**src/rtl/axis_skid_pkg.sv**
```systemverilog
// Shared types and constants for the AXI4-Stream skid pipeline.
package axis_skid_pkg;

    // Upper bound on the number of series stages.
    localparam int STAGES_MAX  = 8;
    // Width of the default beat layout below.
    localparam int DATA_W_DFLT = 128;

    // Byte-enable width for a given data width.
    function automatic int keep_w(input int data_w);
        return data_w / 8;
    endfunction

    // Occupancy of one skid stage.
    typedef enum logic [1:0] {
        ST_EMPTY = 2'd0,  // main and skid empty
        ST_BUSY  = 2'd1,  // main holds a beat, skid empty
        ST_FULL  = 2'd2   // main and skid both hold beats
    } stage_state_e;

    // One stream beat at the default width; the top builds the same layout at DATA_W.
    typedef struct packed {
        logic [DATA_W_DFLT-1:0]   data;
        logic [DATA_W_DFLT/8-1:0] keep;
        logic                     last;
    } beat_t;

endpackage

```
**src/rtl/axis_skid_stage.sv**
```systemverilog
// One full-throughput skid-buffer stage: a main register that drives the
// output and a skid register that catches the beat in flight when the
// downstream stalls. in_ready and out_valid both come straight from flops.
module axis_skid_stage
    import axis_skid_pkg::*;
#(
    parameter type beat_t = logic
) (
    input  logic  clk,
    input  logic  rstn,
    input  beat_t in_beat,
    input  logic  in_valid,
    output logic  in_ready,
    output beat_t out_beat,
    output logic  out_valid,
    input  logic  out_ready,
    output logic  busy
);

    stage_state_e state_q, state_d;
    beat_t        main_q, skid_q;
    logic         ready_q;
    logic         in_xfer, out_acc;
    logic         load_main_in, load_main_skid, load_skid;

    assign in_xfer   = in_valid && ready_q;
    assign out_acc   = (state_q != ST_EMPTY) && out_ready;
    assign in_ready  = ready_q;
    assign out_valid = (state_q != ST_EMPTY);
    assign out_beat  = main_q;
    assign busy      = (state_q != ST_EMPTY);

    // Next state and register load selects from the two handshakes.
    always_comb begin
        // NOTE: every output gets a default first so no path infers a latch.
        state_d        = state_q;
        load_main_in   = 1'b0;
        load_main_skid = 1'b0;
        load_skid      = 1'b0;
        unique case (state_q)
            ST_EMPTY: begin
                if (in_xfer) begin
                    load_main_in = 1'b1;
                    state_d      = ST_BUSY;
                end
            end
            ST_BUSY: begin
                if (in_xfer && out_acc) begin
                    load_main_in = 1'b1;
                end else if (in_xfer) begin
                    load_skid = 1'b1;
                    state_d   = ST_FULL;
                end else if (out_acc) begin
                    state_d = ST_EMPTY;
                end
            end
            ST_FULL: begin
                // in_ready is low here, so only the output side can move.
                if (out_acc) begin
                    load_main_skid = 1'b1;
                    state_d        = ST_BUSY;
                end
            end
            default: state_d = ST_EMPTY;
        endcase
    end

    // State, payload registers and the registered upstream ready.
    always_ff @(posedge clk) begin
        // NOTE: non-blocking assignments so all flops update from pre-edge values.
        if (!rstn) begin
            // NOTE: payload registers are cleared too, so nothing stale is visible after reset.
            state_q <= ST_EMPTY;
            main_q  <= '0;
            skid_q  <= '0;
            ready_q <= 1'b0;
        end else begin
            state_q <= state_d;
            ready_q <= (state_d != ST_FULL);
            if (load_main_in) begin
                main_q <= in_beat;
            end else if (load_main_skid) begin
                main_q <= skid_q;
            end
            if (load_skid) begin
                skid_q <= in_beat;
            end
        end
    end

endmodule

```
**src/rtl/axis_skid_pipe.sv**
```systemverilog
// AXI4-Stream pipeline slice: STAGES skid stages in series, or a plain
// wire-through when STAGES=0. Optional beat/packet counters on the output
// side are enabled by defining AXIS_SKID_PKT_CNT_EN.
module axis_skid_pipe
    import axis_skid_pkg::*;
#(
    parameter int DATA_W = 128,
    parameter int STAGES = 2
`ifdef AXIS_SKID_PKT_CNT_EN
    ,
    parameter int CNT_W  = 32
`endif
) (
    input  logic                      clk,
    input  logic                      rstn,
    input  logic [DATA_W-1:0]         s_axis_tdata,
    input  logic [keep_w(DATA_W)-1:0] s_axis_tkeep,
    input  logic                      s_axis_tlast,
    input  logic                      s_axis_tvalid,
    output logic                      s_axis_tready,
    output logic [DATA_W-1:0]         m_axis_tdata,
    output logic [keep_w(DATA_W)-1:0] m_axis_tkeep,
    output logic                      m_axis_tlast,
    output logic                      m_axis_tvalid,
    input  logic                      m_axis_tready,
    output logic                      busy
`ifdef AXIS_SKID_PKT_CNT_EN
    ,
    output logic [CNT_W-1:0]          beat_cnt,
    output logic [CNT_W-1:0]          pkt_cnt
`endif
);

    localparam int KEEP_W   = keep_w(DATA_W);
    localparam int N_STAGES = (STAGES > STAGES_MAX) ? STAGES_MAX : STAGES;

    typedef struct packed {
        logic [DATA_W-1:0] data;
        logic [KEEP_W-1:0] keep;
        logic              last;
    } lane_beat_t;

    generate
        if (N_STAGES == 0) begin : g_bypass
            assign m_axis_tdata  = s_axis_tdata;
            assign m_axis_tkeep  = s_axis_tkeep;
            assign m_axis_tlast  = s_axis_tlast;
            assign m_axis_tvalid = s_axis_tvalid;
            assign s_axis_tready = m_axis_tready;
            assign busy          = 1'b0;
        end else begin : g_pipe
            // Link k is the input of stage k; link N_STAGES is m_axis.
            lane_beat_t          link_beat  [N_STAGES+1];
            logic                link_valid [N_STAGES+1];
            logic                link_ready [N_STAGES+1];
            logic [N_STAGES-1:0] stage_busy;

            assign link_beat[0]         = '{data: s_axis_tdata, keep: s_axis_tkeep, last: s_axis_tlast};
            assign link_valid[0]        = s_axis_tvalid;
            assign s_axis_tready        = link_ready[0];
            assign link_ready[N_STAGES] = m_axis_tready;

            for (genvar k = 0; k < N_STAGES; k++) begin : g_stage
                axis_skid_stage #(
                    .beat_t(lane_beat_t)
                ) u_stage (
                    .clk      (clk),
                    .rstn     (rstn),
                    .in_beat  (link_beat[k]),
                    .in_valid (link_valid[k]),
                    .in_ready (link_ready[k]),
                    .out_beat (link_beat[k+1]),
                    .out_valid(link_valid[k+1]),
                    .out_ready(link_ready[k+1]),
                    .busy     (stage_busy[k])
                );
            end

            assign m_axis_tdata  = link_beat[N_STAGES].data;
            assign m_axis_tkeep  = link_beat[N_STAGES].keep;
            assign m_axis_tlast  = link_beat[N_STAGES].last;
            assign m_axis_tvalid = link_valid[N_STAGES];
            assign busy          = |stage_busy;
        end
    endgenerate

`ifdef AXIS_SKID_PKT_CNT_EN
    // Count beats and end-of-packet beats leaving on m_axis; both wrap.
    always_ff @(posedge clk) begin
        if (!rstn) begin
            beat_cnt <= '0;
            pkt_cnt  <= '0;
        end else if (m_axis_tvalid && m_axis_tready) begin
            beat_cnt <= beat_cnt + CNT_W'(1);
            if (m_axis_tlast) begin
                pkt_cnt <= pkt_cnt + CNT_W'(1);
            end
        end
    end
`endif

endmodule

```
**config.mk**
```make
export PLATFORM = ihp-sg13g2
export DESIGN_NAME = axis_skid_pipe
export DESIGN_NICKNAME = d
export VERILOG_FILES = /design/src/rtl/axis_skid_pkg.sv /design/src/rtl/axis_skid_stage.sv /design/src/rtl/axis_skid_pipe.sv
export SDC_FILE = /design/constraint.sdc
export NUM_CORES = 1
export LEC_CHECK = 0
export ABC_AREA = 1
export BUFFER_PORTS_ARGS = -buffer_cell sg13g2_buf_2
export CAP_MARGIN = 20
export CORE_UTILIZATION = 60
export CTS_CLUSTER_DIAMETER = 80
export CTS_CLUSTER_SIZE = 6
export DETAILED_ROUTE_END_ITERATION = 8
export PLACE_DENSITY = 0.83
export SKIP_CTS_REPAIR_TIMING = 1
export SYNTH_ARGS = -nofsm -noshare
export SYNTH_HDL_FRONTEND = slang
export SYNTH_SLANG_ARGS = --single-unit
```
**constraint.sdc**
```tcl
create_clock -name clk -period 1.1 [get_ports clk]
set_input_delay 0.055 -clock clk [delete_from_list [all_inputs] [get_ports clk]]
set_output_delay 0.055 -clock clk [all_outputs]
set_load 0.005 [all_outputs]
```
### Word level (Yosys, flattened, before mapping)

Cells that the tools add are included.

| storage, ports and cells | value |
|---|---|
| register bits | 586 |
| bits of input ports | 149 |
| output and inout port bits | 148 |
| logic and storage cells | 63 |

| cells by class | value |
|---|---|
| equal/unequal tests | 6 |
| muxes and demuxes | 29 |
| reductions and logical operators | 12 |

Operator list:

| cell | count |
|---|---|
| 145-bit two-way mux | 4 |
| 2-bit two-way mux | 10 |
| 2-bit case mux with 3 select lines | 2 |
| 1-bit two-way mux | 11 |
| 2-bit nonzero test | 4 |
| 1-bit logical AND | 5 |
| 2-bit by 1-bit == test with 1-bit output, second input constant | 2 |
| 2-bit == test, second input constant | 2 |
| 2-bit logical NOT | 2 |
| 2-bit inequality test, second input constant | 2 |
| 1-bit case mux with 2 select lines | 2 |
| 2-bit OR reduction | 1 |

### Depth between registers and ports, before layout

Gate-level depths: netlist (run 1).

| logic depth | value |
|---|---|
| depth after elaboration | 7 |
| depth in mapped cells | 10 |
| gate-level depth less buffers | 6 |

### Cells and area by module

A second synthesis (run 1) with hierarchy kept.

| unflattened totals | value |
|---|---|
| cell total of the unflattened synthesis | 3,567 |
| area, all modules | 53,717.1 um^2 |

By module, submodules not included:

| module | instances | cells an instance | area an instance (um^2) | seq. area each (um^2) |
|---|---|---|---|---|
| axis_skid_stage | 2 | 1,782 | 26,845.9 | 14,353.7 |
| axis_skid_pipe | 1 | 3 | 25.4 | 0.0 |

### Worst setup path after synthesis (run 1)

OpenSTA, ideal clock, no wires.

| path | value |
|---|---|
| path kind | flip-flop to flip-flop |
| from | register g_pipe.g_stage[1].u_stage.state_q[1] |
| to | register g_pipe.g_stage[1].u_stage.main_q, in the netlist g_pipe.g_stage[1].u_stage.out_beat[97] |
| setup time | 129 ps |
| data arrival time | 829 ps |
| required time | 971 ps |
| setup slack | 142 ps |
| stages on the path, launching flop included | 10 |
| buffers on the path | 3 |
| clock period less this slack | 958 ps |
| cell sequence | dfrbpq_1 > inv_2 > nor2_1 > buf_8 > buf_16 > buf_4 > nand3_1 > nand2_2 > nand2_2 > a21oi_1 |

| between the ends | value |
|---|---|
| word-level cells in the longest chain between the ends | 6 |
| elaborated cells on any way between the ends | 12 |
| classes of those cells | 2 x eq/ne; 5 x mux; 5 x reduce/logical |

RTL lines:

| element | line | source |
|---|---|---|
| start: declaration | axis_skid_stage.sv:20 | `stage_state_e state_q, state_d;` |
| start signal: assignment | axis_skid_stage.sv:78 | `state_q <= state_d;` |
| 2-bit nonzero test | axis_skid_stage.sv:27 | `assign out_acc = (state_q != ST_EMPTY) && out_ready;` |
| 1-bit logical AND | axis_skid_stage.sv:27 |  |
| 1-bit logical AND | axis_skid_stage.sv:48 | `if (in_xfer && out_acc) begin` |
| 1-bit two-way mux | axis_skid_stage.sv:48 |  |
| 1-bit case mux with 2 select lines | axis_skid_stage.sv:40 | `unique case (state_q)` |
| 145-bit two-way mux or 2-bit nonzero test (tied branches) | - |  |
| end signal: assignment | axis_skid_stage.sv:81 | `main_q <= in_beat;` |
| end signal: assignment | axis_skid_stage.sv:83 | `main_q <= skid_q;` |
| end: declaration | axis_skid_stage.sv:21 | `beat_t main_q, skid_q;` |

Several ways; a longest one is shown, not always the timed one.
A chain may end at the register's enable or synchronous reset.

### Worst setup path after layout (run 1)

| path | value |
|---|---|
| from | register g_pipe.g_stage[0].u_stage.state_q[1] |
| to | register g_pipe.g_stage[0].u_stage.main_q, in the netlist g_pipe.g_stage[0].u_stage.out_beat[114] |

| between the ends | value |
|---|---|
| word-level cells in the longest chain between the ends | 6 |
| elaborated cells on any way between the ends | 12 |
| classes of those cells | 2 x eq/ne; 5 x mux; 5 x reduce/logical |

RTL lines:

| element | line |
|---|---|
| start: declaration | axis_skid_stage.sv:20 |
| start signal: assignment | axis_skid_stage.sv:78 |
| 2-bit nonzero test | axis_skid_stage.sv:27 |
| 1-bit logical AND | axis_skid_stage.sv:27 |
| 1-bit logical AND | axis_skid_stage.sv:48 |
| 1-bit two-way mux | axis_skid_stage.sv:48 |
| 1-bit case mux with 2 select lines | axis_skid_stage.sv:40 |
| 145-bit two-way mux or 2-bit nonzero test (tied branches) | - |
| end signal: assignment | axis_skid_stage.sv:81 |
| end signal: assignment | axis_skid_stage.sv:83 |
| end: declaration | axis_skid_stage.sv:21 |

Several ways; a longest one is shown, not always the timed one.

==> run_results.csv, run 1 <==
group,metric,value,unit
status,run_status,"finished with violations",
status,violations,"fanout limit, setup timing",
drt,number_of_iterations_in_the_first_detailed_routing_pass,5,
finish,finalNetCount,5153,
setup_path,worstSetupEndpointType,"flip-flop",
cts,clkLatencyLatePin,0.36,ns
die,tap-cell-count,0,
setup_path,timing.critical_path.mode_cell,"sg13g2_buf_8",
cts,numCtsBuffers,116,
drt,detail_route.wirelength.metal2,76.8,mm
yosys,sequential_area_share_after_synthesis,51.8,%
yosys,synthesis.area,55500,um2
global_route,gr-max-usage-layer,"Metal2",
sta,worst_slack,-0.142,ns
drt,via_count,31627,
finish,antenna_cells_inserted,0,
sta,tightest_slew,0.235,ns
global_route,gr-usage-metal2,33.4,%
setup_path,timing.critical_path.fanout_max,8,
die,core_area,91700,um2
finish,final_common_cell,"sg13g2_tiehi",
flow_run,drv_cap,0,
global_route,gr-usage-all-layers,13.1,%
die,chipHeight,339,um
cts,path_clk_slew,0.02,ns
drt,avgViaCountPerCell,6.30,
sta,drv_fanout,1,
drt,metal4WireLength,17.9,mm
setup_path,kind_of_start_point_of_the_critical_path,"flip-flop",
min_path,timing.hold.worst.class,"in -> reg",
setup_path,timing.critical_path.cells,"buf_1 -> nor2_2 -> nand2b_2 -> buf_8 -> buf_16 -> buf_8 -> nor2b_1 -> nor2_1 -> a21oi_1",
sta,relSlewSlack,90.6,%
yosys,number_of_library_cell_types_mapped_by_synthesis,22,
setup_path,critical-path-max-stage-delay,0.19,ns
drt,drt.antenna.violating_nets,0,
setup_path,worstPathRequired,1.31,ns
yosys,number_of_cells_produced_by_synthesis,3546,
place,portBuffers,296,
global_route,antenna_found_initial,0,
power,total_leakage_power,1770,nW
place,gp_routability_congestion,0.506,
cts,clock-sinks,586,
sta,slew_viol_final,0,
drt,metal3_wirelength,56.6,mm
die,floorplan.initialDensity,60.5,%
finish,layout.filler_cells,2749,
setup_path,library_cell_contributing_the_largest_single_delay_on_the_critical_path,"sg13g2_dfrbpq_2",
drt,drc,0,
die,dieArea,115000,um2
drt,postRouteWirelength,151,mm
setup_path,cpLargestDelayFamily,"simple AND/OR/NAND/NOR gates",
finish,final_cell_mix,"586 x sg13g2_tiehi, 582 x sg13g2_nand3_1, 580 x sg13g2_dfrbpq_1, 469 x sg13g2_a21oi_1, 437 x sg13g2_inv_1",
drt,drt-wirelength-per-cell,30.2,um
finish,ratio_of_cells_with_drive_above_1_in_the_final_layout,22.9,%
setup_path,critical_setup_path_class,"reg -> reg",
die,die_w,339,um
finish,areaGrowthSynthToFinish,37.5,%
place,post-place-ws,-0.184,ns
cts,clock_tree_buffer_depth,3,
finish,multi_input_area,20300,um2
sta,max_frequency,805,MHz
global_route,first_global_vias,26924,
yosys,dominant_combinational_cell_family_by_area_after_synthesis,"simple AND/OR/NAND/NOR gates",
cts,clock_tree.htree_level_count,4,
finish,final-seq-area,28700,um2
power,maximum_vdd_ir_drop,29.4,mV
global_route,grt_overflow,0,
yosys,synthXorXnorAreaFrac,0,%
global_route,grt_use_metal4,0.736,%
yosys,synth_seq_cells,586,
setup_path,cp.buffers_inverters,4,
power,power-per-cell-area,766,nW/um2
cts,clock-root-buffer,"sg13g2_buf_16",
global_route,grt_start_max_net_pins,17,
die,pin_count,297,
sta,timing.final.crit_share,113,%
yosys,synth_mux_area_share,0,%
yosys,postSynth.topFlopCell,"sg13g2_dfrbpq_1",
drt,drt-initial-drc-count,3179,
sta,setup_repair_after_global_routing_missed_its_margin,"true",
sta,worst_hold_slack,0.0728,ns
yosys,synth_compound_gate_area_share,14.9,%
sta,setup_viol_count_final,316,
yosys,mean_post_synth_cell_area,15.6,um2
sta,final.setup_skew,0.00882,ns
sta,setup_tns,-9.91,ns
sta,finalCriticalPeriod,1.24,ns
place,hpwlAfterDp,87.7,mm
die,core.rowCount,80,
cts,tritoncts,"done",
yosys,synthSimpleGateAreaFrac,20.1,%
global_route,grt_util_metal3,19.5,%
setup_path,critPathArrivalTime,1.46,ns
yosys,synth-warning-count,1,
sta,finalHoldViolCount,0,
global_route,first_pass_grt_wire_length,182,mm
[final cells by class]
cell class              instances  area share, %
flip-flops and latches        586           37.6
multi-input cells            2204           26.7
repair buffers               1068           19.2
tie cells                     586           5.58
clock inverters                 2         0.0285
clock buffers                 129           7.67
inverters                     442           3.17
[power breakdown]
| part | internal (mW) | total (mW) | switching [mW] |
|---|---|---|---|
| Combinational | 1.70 | 3.77 | 2.06 |
| Sequential | 29.7 | 30.0 | 0.328 |
| Clock | 17.0 | 24.6 | 7.66 |
[path summary, 6_finish.rpt]
check                                                           from                                      end  slack [ns]  cells past startpoint
worst min-delay path                                   s_axis_tvalid     g_pipe.g_stage[0].u_stage.state_q[0]        0.07                      5
worst min register to register  g_pipe.g_stage[1].u_stage.skid_q[71]     g_pipe.g_stage[1].u_stage.skid_q[71]        0.29                      2
worst max-delay path            g_pipe.g_stage[0].u_stage.state_q[1]  g_pipe.g_stage[0].u_stage.out_beat[114]       -0.14                      9
worst max register to register  g_pipe.g_stage[0].u_stage.state_q[1]  g_pipe.g_stage[0].u_stage.out_beat[114]       -0.14                      9
[cell usage after synthesis (44+ instances only)]
cell             instances  area share, %
sg13g2_a21oi_1         525            8.6
sg13g2_a21oi_2          60            1.6
sg13g2_buf_1            65           0.85
sg13g2_buf_2            70            1.1
sg13g2_buf_4            61            1.6
sg13g2_buf_8           110            4.7
sg13g2_dfrbpq_1        586             52
sg13g2_inv_1           438            4.3
sg13g2_nand2_1         255            3.3
sg13g2_nand2_2          44           0.86
sg13g2_nand3_1         582            9.5
sg13g2_nor2_1          292            3.8
sg13g2_nor2b_1         145            2.4
sg13g2_o21ai_1         291            4.8
[per-layer routing]
layer,vias up,share of wire (%)
Metal2,14914,51
Metal5,-,0.11
Metal1,14437,-
Metal3,2250,37
Metal4,26,12
[stage by stage]
step / instances / util, % / power (mW) / cell area [um2]
global placement: 4694 / 69.7 / 32.8 / 63900
floorplan: 4131 / - / 31.8 / 59700
CTS: 4832 / 76.2 / 57.0 / 69900
global route: 5017 / 83.2 / 59.5 / 76300
detailed placement: 4701 / 69.8 / 32.9 / 64000
finish: 5017 / 83.2 / 58.4 / 76300
[state kept, by name, summed over array words and instances, names as in the netlist]
register,cells
g_pipe.g_stage.u_stage.out_beat,290
g_pipe.g_stage.u_stage.state_q,4
g_pipe.g_stage.u_stage.skid_q,290
g_pipe.g_stage.u_stage.in_ready,2
[cell families (layout without fill, tap and decap cells)]
| kind of cell | after synthesis | in the layout |
|---|---|---|
| AO/OA/AOI/OAI | 876 | 876 |
| buffers and inverters | 755 | 1641 |
| flip-flops | 586 | 586 |
| other | 1 | 586 |
| AND/OR/NAND/NOR | 1328 | 1328 |
[worst register-to-register path, stage by stage (launching register included)]
cell and delay (ns):
sg13g2_dfrbpq_2 0.19, sg13g2_buf_1 0.09, sg13g2_nor2_2 0.09, sg13g2_nand2b_2 0.11, sg13g2_buf_8 0.14, sg13g2_buf_16 0.10, sg13g2_buf_8 0.08, sg13g2_nor2b_1 0.13
sg13g2_nor2_1 0.08, sg13g2_a21oi_1 0.09
(Power assumes the default switching activity.)
==> inputs of run 2 (changes only) <==
==> constraint.sdc (replaced) <==
create_clock -name clk -period 1.1 [get_ports clk]
set_input_delay 0.11 -clock clk [delete_from_list [all_inputs] [get_ports clk]]
set_output_delay 0.11 -clock clk [all_outputs]
set_load 0.005 [all_outputs]
==> run 2 against run 1 <==
The run still ends with fanout limit, setup timing unresolved. Total power is 0.39% lower. Design area is 1.1% lower. Sequential power hardly changed. Clock skew is 0.0042 ns higher. Largest cell class unchanged. Largest power group unchanged.
==> run_results.csv, run 2 (synthesis results as in run 1) <==
group,metric,value,unit
status,run_status,"finished with violations",
status,violations,"fanout limit, setup timing",
sta,setup_repair_after_global_routing_missed_its_margin,"true",
global_route,gr-usage-all-layers,13.3,%
sta,timing.final.crit_share,113,%
finish,stdcell_area,75500,um2
cts,tritoncts,"done",
die,pin_count,297,
finish,antenna_cells_inserted,0,
cts,clock-root-buffer,"sg13g2_buf_16",
setup_path,critical_setup_path_class,"reg -> reg",
die,core.rowCount,80,
setup_path,library_cell_contributing_the_largest_single_delay_on_the_critical_path,"sg13g2_dfrbpq_2",
cts,clock_tree.htree_level_count,4,
die,chipHeight,339,um
sta,slew_viol_final,0,
power,cell_internal_pwr,48.3,mW
setup_path,worstPathRequired,1.32,ns
finish,final_cell_mix,"586 x sg13g2_tiehi, 582 x sg13g2_nand3_1, 581 x sg13g2_dfrbpq_1, 476 x sg13g2_a21oi_1, 438 x sg13g2_inv_1",
sta,finalCriticalPeriod,1.24,ns
setup_path,worstSetupEndpointType,"flip-flop",
min_path,timing.hold.worst.class,"in -> reg",
power,sequentialPowerShare,51.5,%
global_route,antenna_found_initial,0,
drt,drt.antenna.violating_nets,0,
flow_run,drv_cap,0,
finish,areaGrowthSynthToFinish,36.0,%
cts,numCtsBuffers,116,
die,core_area,91700,um2
setup_path,timing.critical_path.fanout_max,8,
finish,finalNetCount,5135,
setup_path,critical-path-max-stage-delay,0.19,ns
cts,clock_tree_buffer_depth,3,
place,gp_routability_congestion,0.506,
power,clkPwrFrac,42.3,%
sta,final.setup_skew,0.0130,ns
sta,worst_slack,-0.140,ns
place,portBuffers,296,
die,tap-cell-count,0,
power,total_leakage_power,1790,nW
die,die_w,339,um
cts,clkLatencyLatePin,0.36,ns
global_route,grt_overflow,0,
drt,drc,0,
setup_path,timing.critical_path.cells,"buf_1 -> inv_2 -> nor2_2 -> nand2_2 -> buf_16 -> buf_8 -> buf_4 -> nor2_1 -> nor2_1 -> a21oi_1",
sta,drv_fanout,1,
cts,path_clk_slew,0.02,ns
setup_path,critPathArrivalTime,1.46,ns
power,maximum_vdd_ir_drop,93.6,mV
power,swShare,16.9,%
power,power.share.combinational,6.2,%
global_route,grt_start_max_net_pins,17,
drt,avgViaCountPerCell,6.11,
cts,clock-sinks,586,
place,post-place-cells,4709,
die,floorplan.initialDensity,60.5,%
drt,via_count,30569,
drt,drt-wirelength-per-cell,28.4,um
setup_path,timing.critical_path.mode_cell,"sg13g2_nor2_1",
sta,setup_viol_count_final,288,
drt,drt-initial-drc-count,2900,
setup_path,kind_of_start_point_of_the_critical_path,"flip-flop",
global_route,first_pass_grt_wire_length,186,mm
drt,number_of_iterations_in_the_first_detailed_routing_pass,5,
sta,max_frequency,806,MHz
place,placed_cell_area,64500,um2
power,power-per-cell-area,771,nW/um2
power,total_switching_power,9.84,mW
die,dieArea,115000,um2
finish,final_common_cell,"sg13g2_tiehi",
drt,postRouteWirelength,142,mm
finish,finish.cell_count_without_fillers,5000,
sta,tightest_slew,0.243,ns
sta,relSlewSlack,90.3,%
finish,ratio_of_cells_with_drive_above_1_in_the_final_layout,22.3,%
global_route,first_global_vias,27388,
sta,finalHoldViolCount,0,
place,hpwlAfterDp,87.6,mm
-- run 2: power groups by stage --
stage / Sequential [mW] / Clock (mW) / Combinational, mW
floorplan: 30.0 / 0 / 1.78
CTS: 30.0 / 24.4 / 2.76
finish: 30.0 / 24.6 / 3.59
global placement: 30.1 / 0 / 2.62
global route: 30.0 / 25.4 / 3.88
detailed placement: 30.2 / 0 / 2.70
-- run 2: area by class of cell --
| class | instances | area (um2) |
|---|---|---|
| flip-flops and latches | 586 | 28700 |
| multi-input cells | 2204 | 20200 |
| fillers | 2862 | 16300 |
| repair buffers | 1050 | 14000 |
| clock buffers | 130 | 5880 |
| tie cells | 586 | 4250 |
| inverters | 442 | 2410 |
| clock inverters | 2 | 16.3 |
-- run 2: final timing paths --
| kind | start | end | slack (ns) | cells past startpoint |
|---|---|---|---|---|
| setup / recovery | g_pipe.g_stage[0].u_stage.state_q[1] | g_pipe.g_stage[0].u_stage.out_beat[130] | -0.14 | 10 |
| hold / removal | m_axis_tready | g_pipe.g_stage[1].u_stage.state_q[1] | 0.08 | 4 |
| setup reg to reg | g_pipe.g_stage[0].u_stage.state_q[1] | g_pipe.g_stage[0].u_stage.out_beat[130] | -0.14 | 10 |
| hold reg to reg | g_pipe.g_stage[1].u_stage.skid_q[17] | g_pipe.g_stage[1].u_stage.skid_q[17] | 0.28 | 2 |
-- run 2: per-stage QoR --
stage / utilization [%] / hold WS [ns] / setup TNS [ns] / power [mW] / worst slack (ns)
finish: 82.3 / 0.0772 / -9.46 / 58.2 / -0.140
global route: 82.3 / 0.0430 / -43.23 / 59.3 / -0.224
CTS: 76.7 / -0.0890 / -31.71 / 57.1 / -0.420
detailed placement: 70.3 / 0.278 / -29.01 / 32.9 / -0.398
global placement: 70.2 / 0.274 / -6.96 / 32.8 / -0.102
floorplan: - / 0.248 / 0 / 31.8 / 0.142
-- run 2: worst max-delay path: cells and delay by family (launching register included) --
kind / cells / cell delay, ns
simple gates: 4 / 0.40
compound gates: 1 / 0.09
flops: 1 / 0.19
buf+inv: 5 / 0.43
-- run 2: layer usage --
| metal | wire, um | track usage, % |
|---|---|---|
| Metal2 | 73400 | 34.0 |
| Metal3 | 53700 | 19.6 |
| Metal5 | 154 | 0 |
| Metal4 | 14700 | 1.07 |
